### config.mk
export PLATFORM = ihp-sg13g2
export DESIGN_NAME = hs_reg_slice
export DESIGN_NICKNAME = d
export VERILOG_FILES = /design/src/rtl/hs_reg_slice.sv
export SDC_FILE = /design/constraint.sdc
export NUM_CORES = 1
export LEC_CHECK = 0
export CAP_MARGIN = 15
export CORE_MARGIN = 18
export CORE_UTILIZATION = 24
export DETAILED_ROUTE_END_ITERATION = 16
export DONT_BUFFER_PORTS = 1
export SYNTH_ARGS = -nofsm -noshare
export SYNTH_HDL_FRONTEND = slang
export SYNTH_SLANG_ARGS = --single-unit
export TNS_END_PERCENT = 100
### constraint.sdc
create_clock -name clk -period 1.05 [get_ports clk]
set_clock_uncertainty 0.2 [all_clocks]
set_input_delay 0.21 -clock clk [delete_from_list [all_inputs] [get_ports clk]]
set_output_delay 0.21 -clock clk [all_outputs]
set_load 0.02 [all_outputs]
### src/rtl/hs_reg_slice.sv
// Valid/ready register slice: MODE selects pass-through, forward-registered,
// backward-registered (skid) or fully registered (2-entry) retiming.
module hs_reg_slice #(
    parameter int unsigned WIDTH = 8,
    parameter int unsigned MODE  = 2
) (
    input  logic             clk,
    input  logic             s_rst,
    input  logic             src_valid,
    input  logic [WIDTH-1:0] src_data,
    output logic             src_ready,
    output logic             dst_valid,
    output logic [WIDTH-1:0] dst_data,
    input  logic             dst_ready,
    output logic [1:0]       occupancy
);

    if (MODE == 0) begin : g_pass
        // Pure wiring; only the reset gate on src_ready touches the handshake.
        assign src_ready = dst_ready & ~s_rst;
        assign dst_valid = src_valid;
        assign dst_data  = src_data;
        assign occupancy = 2'd0;

    end else if (MODE == 1) begin : g_fwd
        logic             r_out_valid;
        logic [WIDTH-1:0] r_out_data;
        logic             w_src_xfer;

        assign src_ready  = (~r_out_valid | dst_ready) & ~s_rst;
        assign w_src_xfer = src_valid & src_ready;

        // NOTE: state flops use non-blocking assignments so every flop samples
        // the pre-edge value of every other flop, independent of block order.
        always_ff @(posedge clk) begin
            if (s_rst) begin
                // NOTE: data flops are reset too, so dst_data reads 0 after
                // reset instead of leaking a discarded beat.
                r_out_valid <= 1'b0;
                r_out_data  <= '0;
            end else if (w_src_xfer) begin
                r_out_valid <= 1'b1;
                r_out_data  <= src_data;
            end else if (dst_ready) begin
                r_out_valid <= 1'b0;
            end
        end

        assign dst_valid = r_out_valid;
        assign dst_data  = r_out_data;
        assign occupancy = {1'b0, r_out_valid};

    end else if (MODE == 2) begin : g_skid
        logic             r_skid_valid;
        logic [WIDTH-1:0] r_skid_data;
        logic             w_src_xfer;

        assign src_ready  = ~r_skid_valid & ~s_rst;
        assign w_src_xfer = src_valid & src_ready;

        // A beat lands in the skid only when it is accepted but not consumed.
        always_ff @(posedge clk) begin
            if (s_rst) begin
                r_skid_valid <= 1'b0;
                r_skid_data  <= '0;
            end else if (r_skid_valid) begin
                if (dst_ready) r_skid_valid <= 1'b0;
            end else if (w_src_xfer && !dst_ready) begin
                r_skid_valid <= 1'b1;
                r_skid_data  <= src_data;
            end
        end

        assign dst_valid = r_skid_valid | (src_valid & ~s_rst);
        assign dst_data  = r_skid_valid ? r_skid_data : src_data;
        assign occupancy = {1'b0, r_skid_valid};

    end else if (MODE == 3) begin : g_full
        logic [1:0]       r_count;
        logic [WIDTH-1:0] r_a;
        logic [WIDTH-1:0] r_b;
        logic             w_push;
        logic             w_pop;

        assign src_ready = (r_count != 2'd2) & ~s_rst;
        assign dst_valid = (r_count != 2'd0);
        assign dst_data  = r_a;
        assign occupancy = r_count;

        assign w_push = src_valid & src_ready;
        assign w_pop  = dst_valid & dst_ready;

        // Entry A always holds the head beat; B only fills when A is occupied.
        always_ff @(posedge clk) begin
            if (s_rst) begin
                r_count <= 2'd0;
                r_a     <= '0;
                r_b     <= '0;
            end else begin
                case ({w_push, w_pop})
                    2'b10: begin
                        if (r_count == 2'd0) r_a <= src_data;
                        else                 r_b <= src_data;
                        r_count <= r_count + 2'd1;
                    end
                    2'b01: begin
                        r_a     <= r_b;
                        r_count <= r_count - 2'd1;
                    end
                    2'b11: begin
                        if (r_count == 2'd2) begin
                            r_a <= r_b;
                            r_b <= src_data;
                        end else begin
                            r_a <= src_data;
                        end
                    end
                    default: ;
                endcase
            end
        end

    end else begin : g_bad_mode
        $error("hs_reg_slice: MODE must be 0..3");
        assign src_ready = 1'b0;
        assign dst_valid = 1'b0;
        assign dst_data  = '0;
        assign occupancy = 2'd0;
    end

endmodule

==> results.toml, run 1 <==
[placed_design]
dpl.hpwl_mm = 1.51
portBuffers = 0
gp_congestion = 0.482

[synth]
synthDistinctLibCells = 13
syn-mean-instance-area_sq_um = 18.1
syn_area_sq_um = 996
ys_seq_area_share_pct = 44.3
synth_top_area_cell = "dfrbpq_1"
yosysTopAreaCellShare_pct = 44.3
yosys-top-cells-area = "dfrbpq_1, mux2_1, nor2b_1, buf_1, buf_2"
synth_warnings = 1
synthCells = 55
ys_seq_elements = 9

[detailed_routing]
drt_pass1_iterations = 2
vias = 384
drtAntennaViolNets = 0
wl_metal2_mm = 1.06
route.detailed.drc = 0
wl_metal3_microns = 969
route.metal4.wl_microns = 0
routed_wl_mm = 2.03
viasPerCell = 5.19
detail_route.wl_per_cell_microns = 27.4
drtIter0Drc = 11
routed.top_layer = "Metal3"

[critical_path]
worstReg2RegStart = "g_skid.r_skid_valid$_SDFF_PP0_"
critical_path.slowest_cell = "dfrbpq_2"
worstPathMaxFanout = 6
arrival_ns = 0.67
cp-startpoint = "g_skid.r_skid_valid$_SDFF_PP0_"
path_cells = "buf_8, mux2_2"
critPathKind = "flip-flop to primary output"
slowest_delay_ns = 0.22
cp_num_buf_inv = 1
startpoint_type = "flip-flop"
worst_setup_path_end_kind = "primary output"
critical-path-top-delay-family = "flip-flops"
required_ns = 0.64

[outcome]
violations = "setup timing"
status = "finished, violations left"

[floorplanning]
top_level_ports = 24
core-area_sq_mm = 0.00386
dieWidth_microns = 100
start_util_pct = 25.8
die_h_microns = 100
tap_cells = 0
die_area_sq_mm = 0.0101
rows = 16

[grt]
grt_pass1_wl_mm = 2.99
grt_overflow = 0
track_usage_pct = 2.90
first_global_vias = 445
grt_max_degree = 20
antenna_found_initial = 0

[cells_and_area]
synthToLayoutAreaGrowth_pct = 27.7
multi_input_area_sq_um = 503
final_common_cell = "nor2b_1"
drive_gt1_share_pct = 28.4
antenna_cells = 0
nets = 87
final_cell_mix = "nor2b_1, tiehi, mux2_2, mux2_1, dfrbpq_1"
nFillCells = 253
fin_util_pct = 32.9
regArea_sq_um = 443

[power]
p_sw_w = 0.000138
p_comb_share_pct = 16.7
sw_frac_of_total_pct = 18.4
p_clk_share_pct = 18.6
p_leak_nw = 170
powerDensity_mw_per_mm2 = 591
p_int_w = 0.000614
power_frac_seq_pct = 64.7
ir_drop_mv = 1.62
power.total_w = 0.000752

[timing]
fin_crit_ns = 1.08
tightest_slew_ns = 0.284
finalCritPeriodShare_pct = 103
rsz0062_at_grt = "true"
fin_ws_ns = -0.0345
drv_fanout = 0
setup-violations-final = 9
setup_tns_ns = -0.282
hold_ws_ns = 0.00151
max_freq_mhz = 922
slew_headroom_pct = 88.7
hold_violations = 0
drv_slew = 0

[cts]
clockRootBuffer = "buf_2"
clk_latency_ns = 0.16
clock-sinks = 9
cts_tree = "done"
cts_buffers = 3
ctsHtreeMaxLevel = 1
clk_pin_slew_ns = 0.06
cts_buffer_depth = 2

[flow_run]
drv_cap = 0

[min_path]
hp-class = "input pin to flip-flop"
min_from = "s_rst"
[metrics by stage]
step / setup slack [ns] / cells / instance area [sq um]
after floorplan: 0.000471 / 63 / 1050
after global placement: 0.0978 / 63 / 1080
after detailed placement: 0.0845 / 63 / 1080
after CTS: -0.0499 / 71 / 1210
after global routing: -0.105 / 74 / 1270
final: -0.0345 / 74 / 1270
[area by class of cell]
class | instances | area share (%)
repair buffers | 12 | 15.7
tie cells | 10 | 5.71
multi-input cells | 37 | 39.5
clock buffers | 3 | 2.14
flip-flops and latches | 9 | 34.8
inverters | 2 | 1.71
clock inverters | 1 | 0.428
[cells in the mapped netlist (all sizes together)]
cell type	instances
buf	5
dfrbpq	9
inv	2
mux2	16
nor2	2
nor2b	16
nor3	2
o21ai	1
tiehi	1
tielo	1
[routing by layer]
metal | global-route usage (%) | vias to the layer above
Metal3 | 4.82 | 0
Metal5 | 0 | -
Metal4 | 0 | 0
Metal1 | - | 213
Metal2 | 7.03 | 171
[power groups by stage]
stage | registers [W] | clock network (W) | logic (W)
CTS | 0.000487 | 0.000142 | 0.000115
floorplan | 0.000492 | 0 | 0.0000843
detailed placement | 0.000494 | 0 | 0.0000975
finish | 0.000487 | 0.000140 | 0.000125
global placement | 0.000493 | 0 | 0.0000970
global route | 0.000487 | 0.000160 | 0.000136
[state kept, by name, summed over array words and instances, names as in the netlist]
register and flops:
g_skid.r_skid_data 8, g_skid.r_skid_valid 1
[repair_timing]
action / 4_1_cts / 5_1_grt
hold endpoints to repair: 1 / 4
hold buffers: 3 / 2
resized for setup: 12 / 4
pin swaps: 0 / 1
setup buffers: 1 / 1
setup endpoints to repair: 11 / 11
[final timing paths]
kind                                                           end  slack [ns]  depth (start not counted)
worst min register to register  g_skid.r_skid_data[5]$_SDFFE_PP0P_        0.19                          2
worst max-delay path                                   dst_data[1]       -0.03                          2
worst max register to register  g_skid.r_skid_data[2]$_SDFFE_PP0P_        0.08                          4
worst min-delay path            g_skid.r_skid_data[3]$_SDFFE_PP0P_       0.002                          2
[cells by family (layout without fill, tap and decap cells)]
logic type | after synthesis | after routing | share of synthesized area, %
muxes | 16 | 16 | 29.1
buffers and inverters | 7 | 18 | 5.65
AOI/OAI and AO/OA | 1 | 1 | 0.911
other | 2 | 10 | 1.46
DFF | 9 | 9 | 44.3
and+or+nand+nor | 20 | 20 | 18.6
No activity file was read; power rests on OpenSTA's default activity.
==> inputs of run 2 (changes only) <==
--- a/config.mk
+++ b/config.mk
@@ -10,6 +10,9 @@
 export CORE_UTILIZATION = 24
 export DETAILED_ROUTE_END_ITERATION = 16
 export DONT_BUFFER_PORTS = 1
+export PLACE_DENSITY = 0.39
+export SETUP_SLACK_MARGIN = 0.5
+export SLEW_MARGIN = 15
 export SYNTH_ARGS = -nofsm -noshare
 export SYNTH_HDL_FRONTEND = slang
 export SYNTH_SLANG_ARGS = --single-unit
==> results.toml, run 2 (synthesis results as in run 1) <==
[outcome]
status = "finished, violations left"
violations = "hold timing, setup timing"

[detailed_routing]
viasPerCell = 5.04
vias = 358
drtAntennaViolNets = 0
routed_wl_mm = 1.92
detail_route.wl_per_cell_microns = 27.1
route.detailed.drc = 0
drt_pass1_iterations = 2
drtIter0Drc = 5

[floorplanning]
rows = 16
top_level_ports = 24
tap_cells = 0
dieWidth_microns = 100
die_area_sq_mm = 0.0101
core-area_sq_mm = 0.00386
die_h_microns = 100
start_util_pct = 25.8

[timing]
setup_tns_ns = -0.388
finalCritPeriodShare_pct = 105
fin_ws_ns = -0.0530
tightest_slew_ns = 0.263
hold_ws_ns = -0.112
drv_fanout = 0
slew_headroom_pct = 89.5
hold_violations = 3
rsz0062_at_grt = "true"
setup-violations-final = 10
fin_crit_ns = 1.10
drv_slew = 0
max_freq_mhz = 907

[cells_and_area]
fin_util_pct = 31.3
largestRegisters = "g_skid.r_skid_data (8), g_skid.r_skid_valid (1)"
final_common_cell = "nor2b_1"
nets = 84
fin_area_sq_mm = 0.00121
largest_register = "g_skid.r_skid_data"
final_cell_mix = "nor2b_1, tiehi, mux2_2, mux2_1, dfrbpq_1"
synthToLayoutAreaGrowth_pct = 21.5
largest_register_ffs = 8
antenna_cells = 0
drive_gt1_share_pct = 31.0

[placed_design]
dpl.hpwl_mm = 1.48
detailed_place.area_sq_mm = 0.00109
place_ws_ns = 0.0761
gp_congestion = 0.491
portBuffers = 0

[critical_path]
startpoint_type = "flip-flop"
critical-path-top-delay-family = "flip-flops"
ff2ff_path_depth = 4
critPathKind = "flip-flop to primary output"
arrival_ns = 0.69
worstPathMaxFanout = 8
cp_num_buf_inv = 1
worstReg2RegStart = "g_skid.r_skid_valid$_SDFF_PP0_"
path_cells = "buf_8, mux2_2"
slowest_delay_ns = 0.22
critical_path.slowest_cell = "dfrbpq_2"
reg2reg_slack_ns = 0.03
required_ns = 0.64
worst_r2r_endpoint = "g_skid.r_skid_data[1]$_SDFFE_PP0P_"
worst_setup_path_end_kind = "primary output"

[cts]
clockRootBuffer = "buf_2"
clock-sinks = 9
clk_latency_ns = 0.17
clk_pin_slew_ns = 0.06
cts_buffers = 3
ctsHtreeMaxLevel = 1
cts_tree = "done"
cts_buffer_depth = 2

[min_path]
min_from = "dst_ready"
hold_end = "g_skid.r_skid_valid$_SDFF_PP0_"
hp-class = "input pin to flip-flop"
whs_path_depth = 1

[power]
powerDensity_mw_per_mm2 = 612
p_leak_nw = 172
ir_drop_mv = 2.06

[grt]
antenna_found_initial = 0
grt_max_degree = 20
grt_overflow = 0
first_global_vias = 396
track_usage_pct = 2.88
grt_pass1_wl_mm = 2.84

[flow_run]
drv_cap = 0
[run 2: changes by cell type in the layout (fill, tap and decap cells not counted)]
| cell | previous run | this run |
|---|---|---|
| inv_1 | 1 | 2 |
| buf_1 | 2 | 4 |
| nor2_2 | 1 | 2 |
| nor2_1 | 1 | 0 |
| dlygate4sd3_1 | 5 | 0 |
| nor3_2 | 1 | 2 |
| nor3_1 | 1 | 0 |
| inv_4 | 2 | 1 |
[run 2: final cells by class]
class / count / area (sq um)
Clock inverter: 1 / 5.44
Timing Repair Buffer: 9 / 132
Tie cell: 10 / 72.6
Sequential cell: 9 / 443
Inverter: 2 / 16.3
Fill cell: 255 / 2650
Multi-Input combinational cell: 37 / 513
Clock buffer: 3 / 27.2
[run 2: worst max path at each step]
stage                                         startpoint  depth (start not counted)  slack, ns                                 end
after floorplan                                dst_ready                          2       0.06  g_skid.r_skid_data[0]$_SDFFE_PP0P_
after global placement    g_skid.r_skid_valid$_SDFF_PP0_                          3       0.08  g_skid.r_skid_data[0]$_SDFFE_PP0P_
after detailed placement  g_skid.r_skid_valid$_SDFF_PP0_                          3       0.08  g_skid.r_skid_data[0]$_SDFFE_PP0P_
after CTS                 g_skid.r_skid_valid$_SDFF_PP0_                          2      -0.07                         dst_data[2]
after global routing      g_skid.r_skid_valid$_SDFF_PP0_                          2      -0.10                         dst_data[2]
final                     g_skid.r_skid_valid$_SDFF_PP0_                          2      -0.05                         dst_data[2]
[run 2: metal layers]
metal,GRT usage (%),share of wire [%],wire length (microns),vias up
Metal4,0,0,0,0
Metal5,0,0,0,-
Metal2,6.73,54,1040,153
Metal3,4.97,46,885,0
Metal1,-,-,-,205
[run 2: power breakdown]
group	total [W]	internal (W)	switching [W]
Sequential	0.000487	0.000481	0.00000551
Combinational	0.000110	0.0000625	0.0000476
Clock	0.000144	0.0000599	0.0000836
Total	0.000740	0.000604	0.000137
[run 2: worst reg2reg max path: cells and delay by family (launching register included)]
family                 cells  stage delay (ns)
buffers and inverters      2             0.21
flip-flops                 1             0.22
multiplexers               1             0.15
AND/OR/NAND/NOR            1             0.13
[run 2: metrics by stage]
step | cells | power, W
after floorplan | 63 | 0.000599
after global placement | 62 | 0.000592
after detailed placement | 62 | 0.000592
after CTS | 70 | 0.000751
after global routing | 71 | 0.000772
final | 71 | 0.000740
[run 2: what timing repair did]
action / 4_1_cts / 5_1_grt
cloned: 0 / 0
pin swaps: 1 / 0
resized for setup: 7 / 0
setup endpoints to repair: 20 / 20
setup buffers: 4 / 1
endpoints found under the hold margin: 4 / 7
==> inputs of run 3 (changes only) <==
--- a/config.mk
+++ b/config.mk
@@ -8,6 +8,7 @@
 export CAP_MARGIN = 15
 export CORE_MARGIN = 18
 export CORE_UTILIZATION = 24
+export CTS_BUF_LIST = sg13g2_buf_4 sg13g2_buf_8
 export DETAILED_ROUTE_END_ITERATION = 16
 export DONT_BUFFER_PORTS = 1
 export PLACE_DENSITY = 0.39
==> results.toml, run 3 (synthesis results as in run 1) <==
[outcome]
status = "finished, violations left"
violations = "hold timing, setup timing"

[critical_path]
startpoint_type = "flip-flop"
critical-path-top-delay-family = "flip-flops"
worst_r2r_endpoint = "g_skid.r_skid_data[1]$_SDFFE_PP0P_"
slowest_delay_ns = 0.21
worst_setup_path_end_kind = "primary output"
cp-startpoint = "g_skid.r_skid_valid$_SDFF_PP0_"
worstPathMaxFanout = 8
ff2ff_path_depth = 4
critPathKind = "flip-flop to primary output"
required_ns = 0.64
path_cells = "buf_8, mux2_2"
arrival_ns = 0.69
reg2reg_slack_ns = 0.03
critical_path.slowest_cell = "dfrbpq_2"
worstReg2RegStart = "g_skid.r_skid_valid$_SDFF_PP0_"
crit_end = "dst_data[2]"
cp_num_buf_inv = 1
crit_cells = 2

[cells_and_area]
largestRegisters = "g_skid.r_skid_data (8), g_skid.r_skid_valid (1)"
synthToLayoutAreaGrowth_pct = 23.1
fin_area_sq_mm = 0.00123
largest_register_ffs = 8
largest_register = "g_skid.r_skid_data"
final_common_cell = "nor2b_1"
fin_util_pct = 31.8
drive_gt1_share_pct = 31.0
final_cells = 71
final_cell_mix = "nor2b_1, tiehi, mux2_2, mux2_1, dfrbpq_1"
multi_input_area_sq_um = 513
regArea_sq_um = 443
nets = 84
nFillCells = 255
antenna_cells = 0

[power]
sw_frac_of_total_pct = 17.5
power_frac_seq_pct = 61.7
p_leak_nw = 172
p_comb_share_pct = 13.9
powerDensity_mw_per_mm2 = 647
ir_drop_mv = 2.18
p_clk_share_pct = 24.4
p_sw_w = 0.000139
p_int_w = 0.000654
power.total_w = 0.000793

[floorplanning]
start_util_pct = 25.8
dieWidth_microns = 100
top_level_ports = 24
die_h_microns = 100
tap_cells = 0
die_area_sq_mm = 0.0101
core-area_sq_mm = 0.00386
rows = 16

[timing]
slew_headroom_pct = 89.5
rsz0062_at_grt = "true"
max_freq_mhz = 913
hold_violations = 5
hold_ws_ns = -0.111
drv_slew = 0
finalCritPeriodShare_pct = 104
tightest_slew_ns = 0.263
setup-violations-final = 10
drv_fanout = 0
fin_crit_ns = 1.10
fin_ws_ns = -0.0452

[detailed_routing]
drtAntennaViolNets = 0
routed_wl_mm = 1.92
vias = 358
route.detailed.drc = 0
drt_pass1_iterations = 2
viasPerCell = 5.04
detail_route.wl_per_cell_microns = 27.1
drtIter0Drc = 7

[min_path]
hp-class = "input pin to flip-flop"
min_from = "dst_ready"

[placed_design]
detailed_place.area_sq_mm = 0.00109
portBuffers = 0
dpl.hpwl_mm = 1.48
place_inst = 62
gp_congestion = 0.491

[cts]
ctsHtreeMaxLevel = 1
clk_pin_slew_ns = 0.04
cts_buffer_depth = 2
clk_latency_ns = 0.17
clockRootBuffer = "buf_4"
cts_tree = "done"
clock-sinks = 9
cts_buffers = 3

[grt]
grt_overflow = 0
first_global_vias = 396
grt_max_degree = 20
grt_pass1_wl_mm = 2.84
track_usage_pct = 2.91
antenna_found_initial = 0

[flow_run]
drv_cap = 0
==> run 3: cell types whose count changed in the layout (fill, tap and decap cells not counted) <==
cell and delta:
buf_2 -3, buf_4 +3
==> run 3: how the worst min path moves through the flow <==
stage	end	slack, ns	cells past startpoint
final	g_skid.r_skid_valid$_SDFF_PP0_	-0.11	1
after global routing	g_skid.r_skid_valid$_SDFF_PP0_	-0.12	1
after CTS	g_skid.r_skid_valid$_SDFF_PP0_	-0.12	1
after detailed placement	g_skid.r_skid_valid$_SDFF_PP0_	0.07	1
after global placement	g_skid.r_skid_valid$_SDFF_PP0_	0.07	1
after floorplan	g_skid.r_skid_valid$_SDFF_PP0_	0.07	1
==> run 3: metal layers <==
| metal | GRT usage, % | routed length [microns] | up-vias |
|---|---|---|---|
| Metal3 | 5.09 | 879 | 0 |
| Metal2 | 6.73 | 1040 | 152 |
| Metal4 | 0 | 0 | 0 |
| Metal1 | - | - | 206 |
| Metal5 | 0 | 0 | - |
==> run 3: area by class of cell <==
cell class / instances / share of cell area [%]
Multi-Input combinational cell: 37 / 41.9
Sequential cell: 9 / 36.1
Timing Repair Buffer: 9 / 10.8
Tie cell: 10 / 5.92
Clock buffer: 3 / 3.55
Inverter: 2 / 1.33
Clock inverter: 1 / 0.444
==> run 3: power by group through the flow <==
stage / combinational [W] / sequential [W] / clock, W
after floorplan: 0.000105 / 0.000493 / 0
after global placement: 0.0000965 / 0.000496 / 0
after detailed placement: 0.0000962 / 0.000496 / 0
after CTS: 0.000111 / 0.000489 / 0.000205
after global routing: 0.000119 / 0.000490 / 0.000221
final: 0.000110 / 0.000489 / 0.000194
==> run 3: through the flow <==
| step | setup WS [ns] | hold slack [ns] | setup TNS, ns |
|---|---|---|---|
| detailed placement | 0.0761 | 0.0695 | 0 |
| finish | -0.0452 | -0.111 | -0.311 |
| global placement | 0.0811 | 0.0693 | 0 |
| CTS | -0.0585 | -0.117 | -0.442 |
| global route | -0.0883 | -0.120 | -0.763 |
| floorplan | 0.0608 | 0.0663 | 0 |
==> run 3: timing repair <==
| action | 4_1_cts | 5_1_grt |
|---|---|---|
| endpoints found under the hold margin | 4 | 3 |
| pin swaps | 1 | 0 |
| setup buffers | 4 | 1 |
| endpoints found under the setup margin | 20 | 20 |
| resized for setup | 7 | 0 |
| cloned | 0 | 0 |
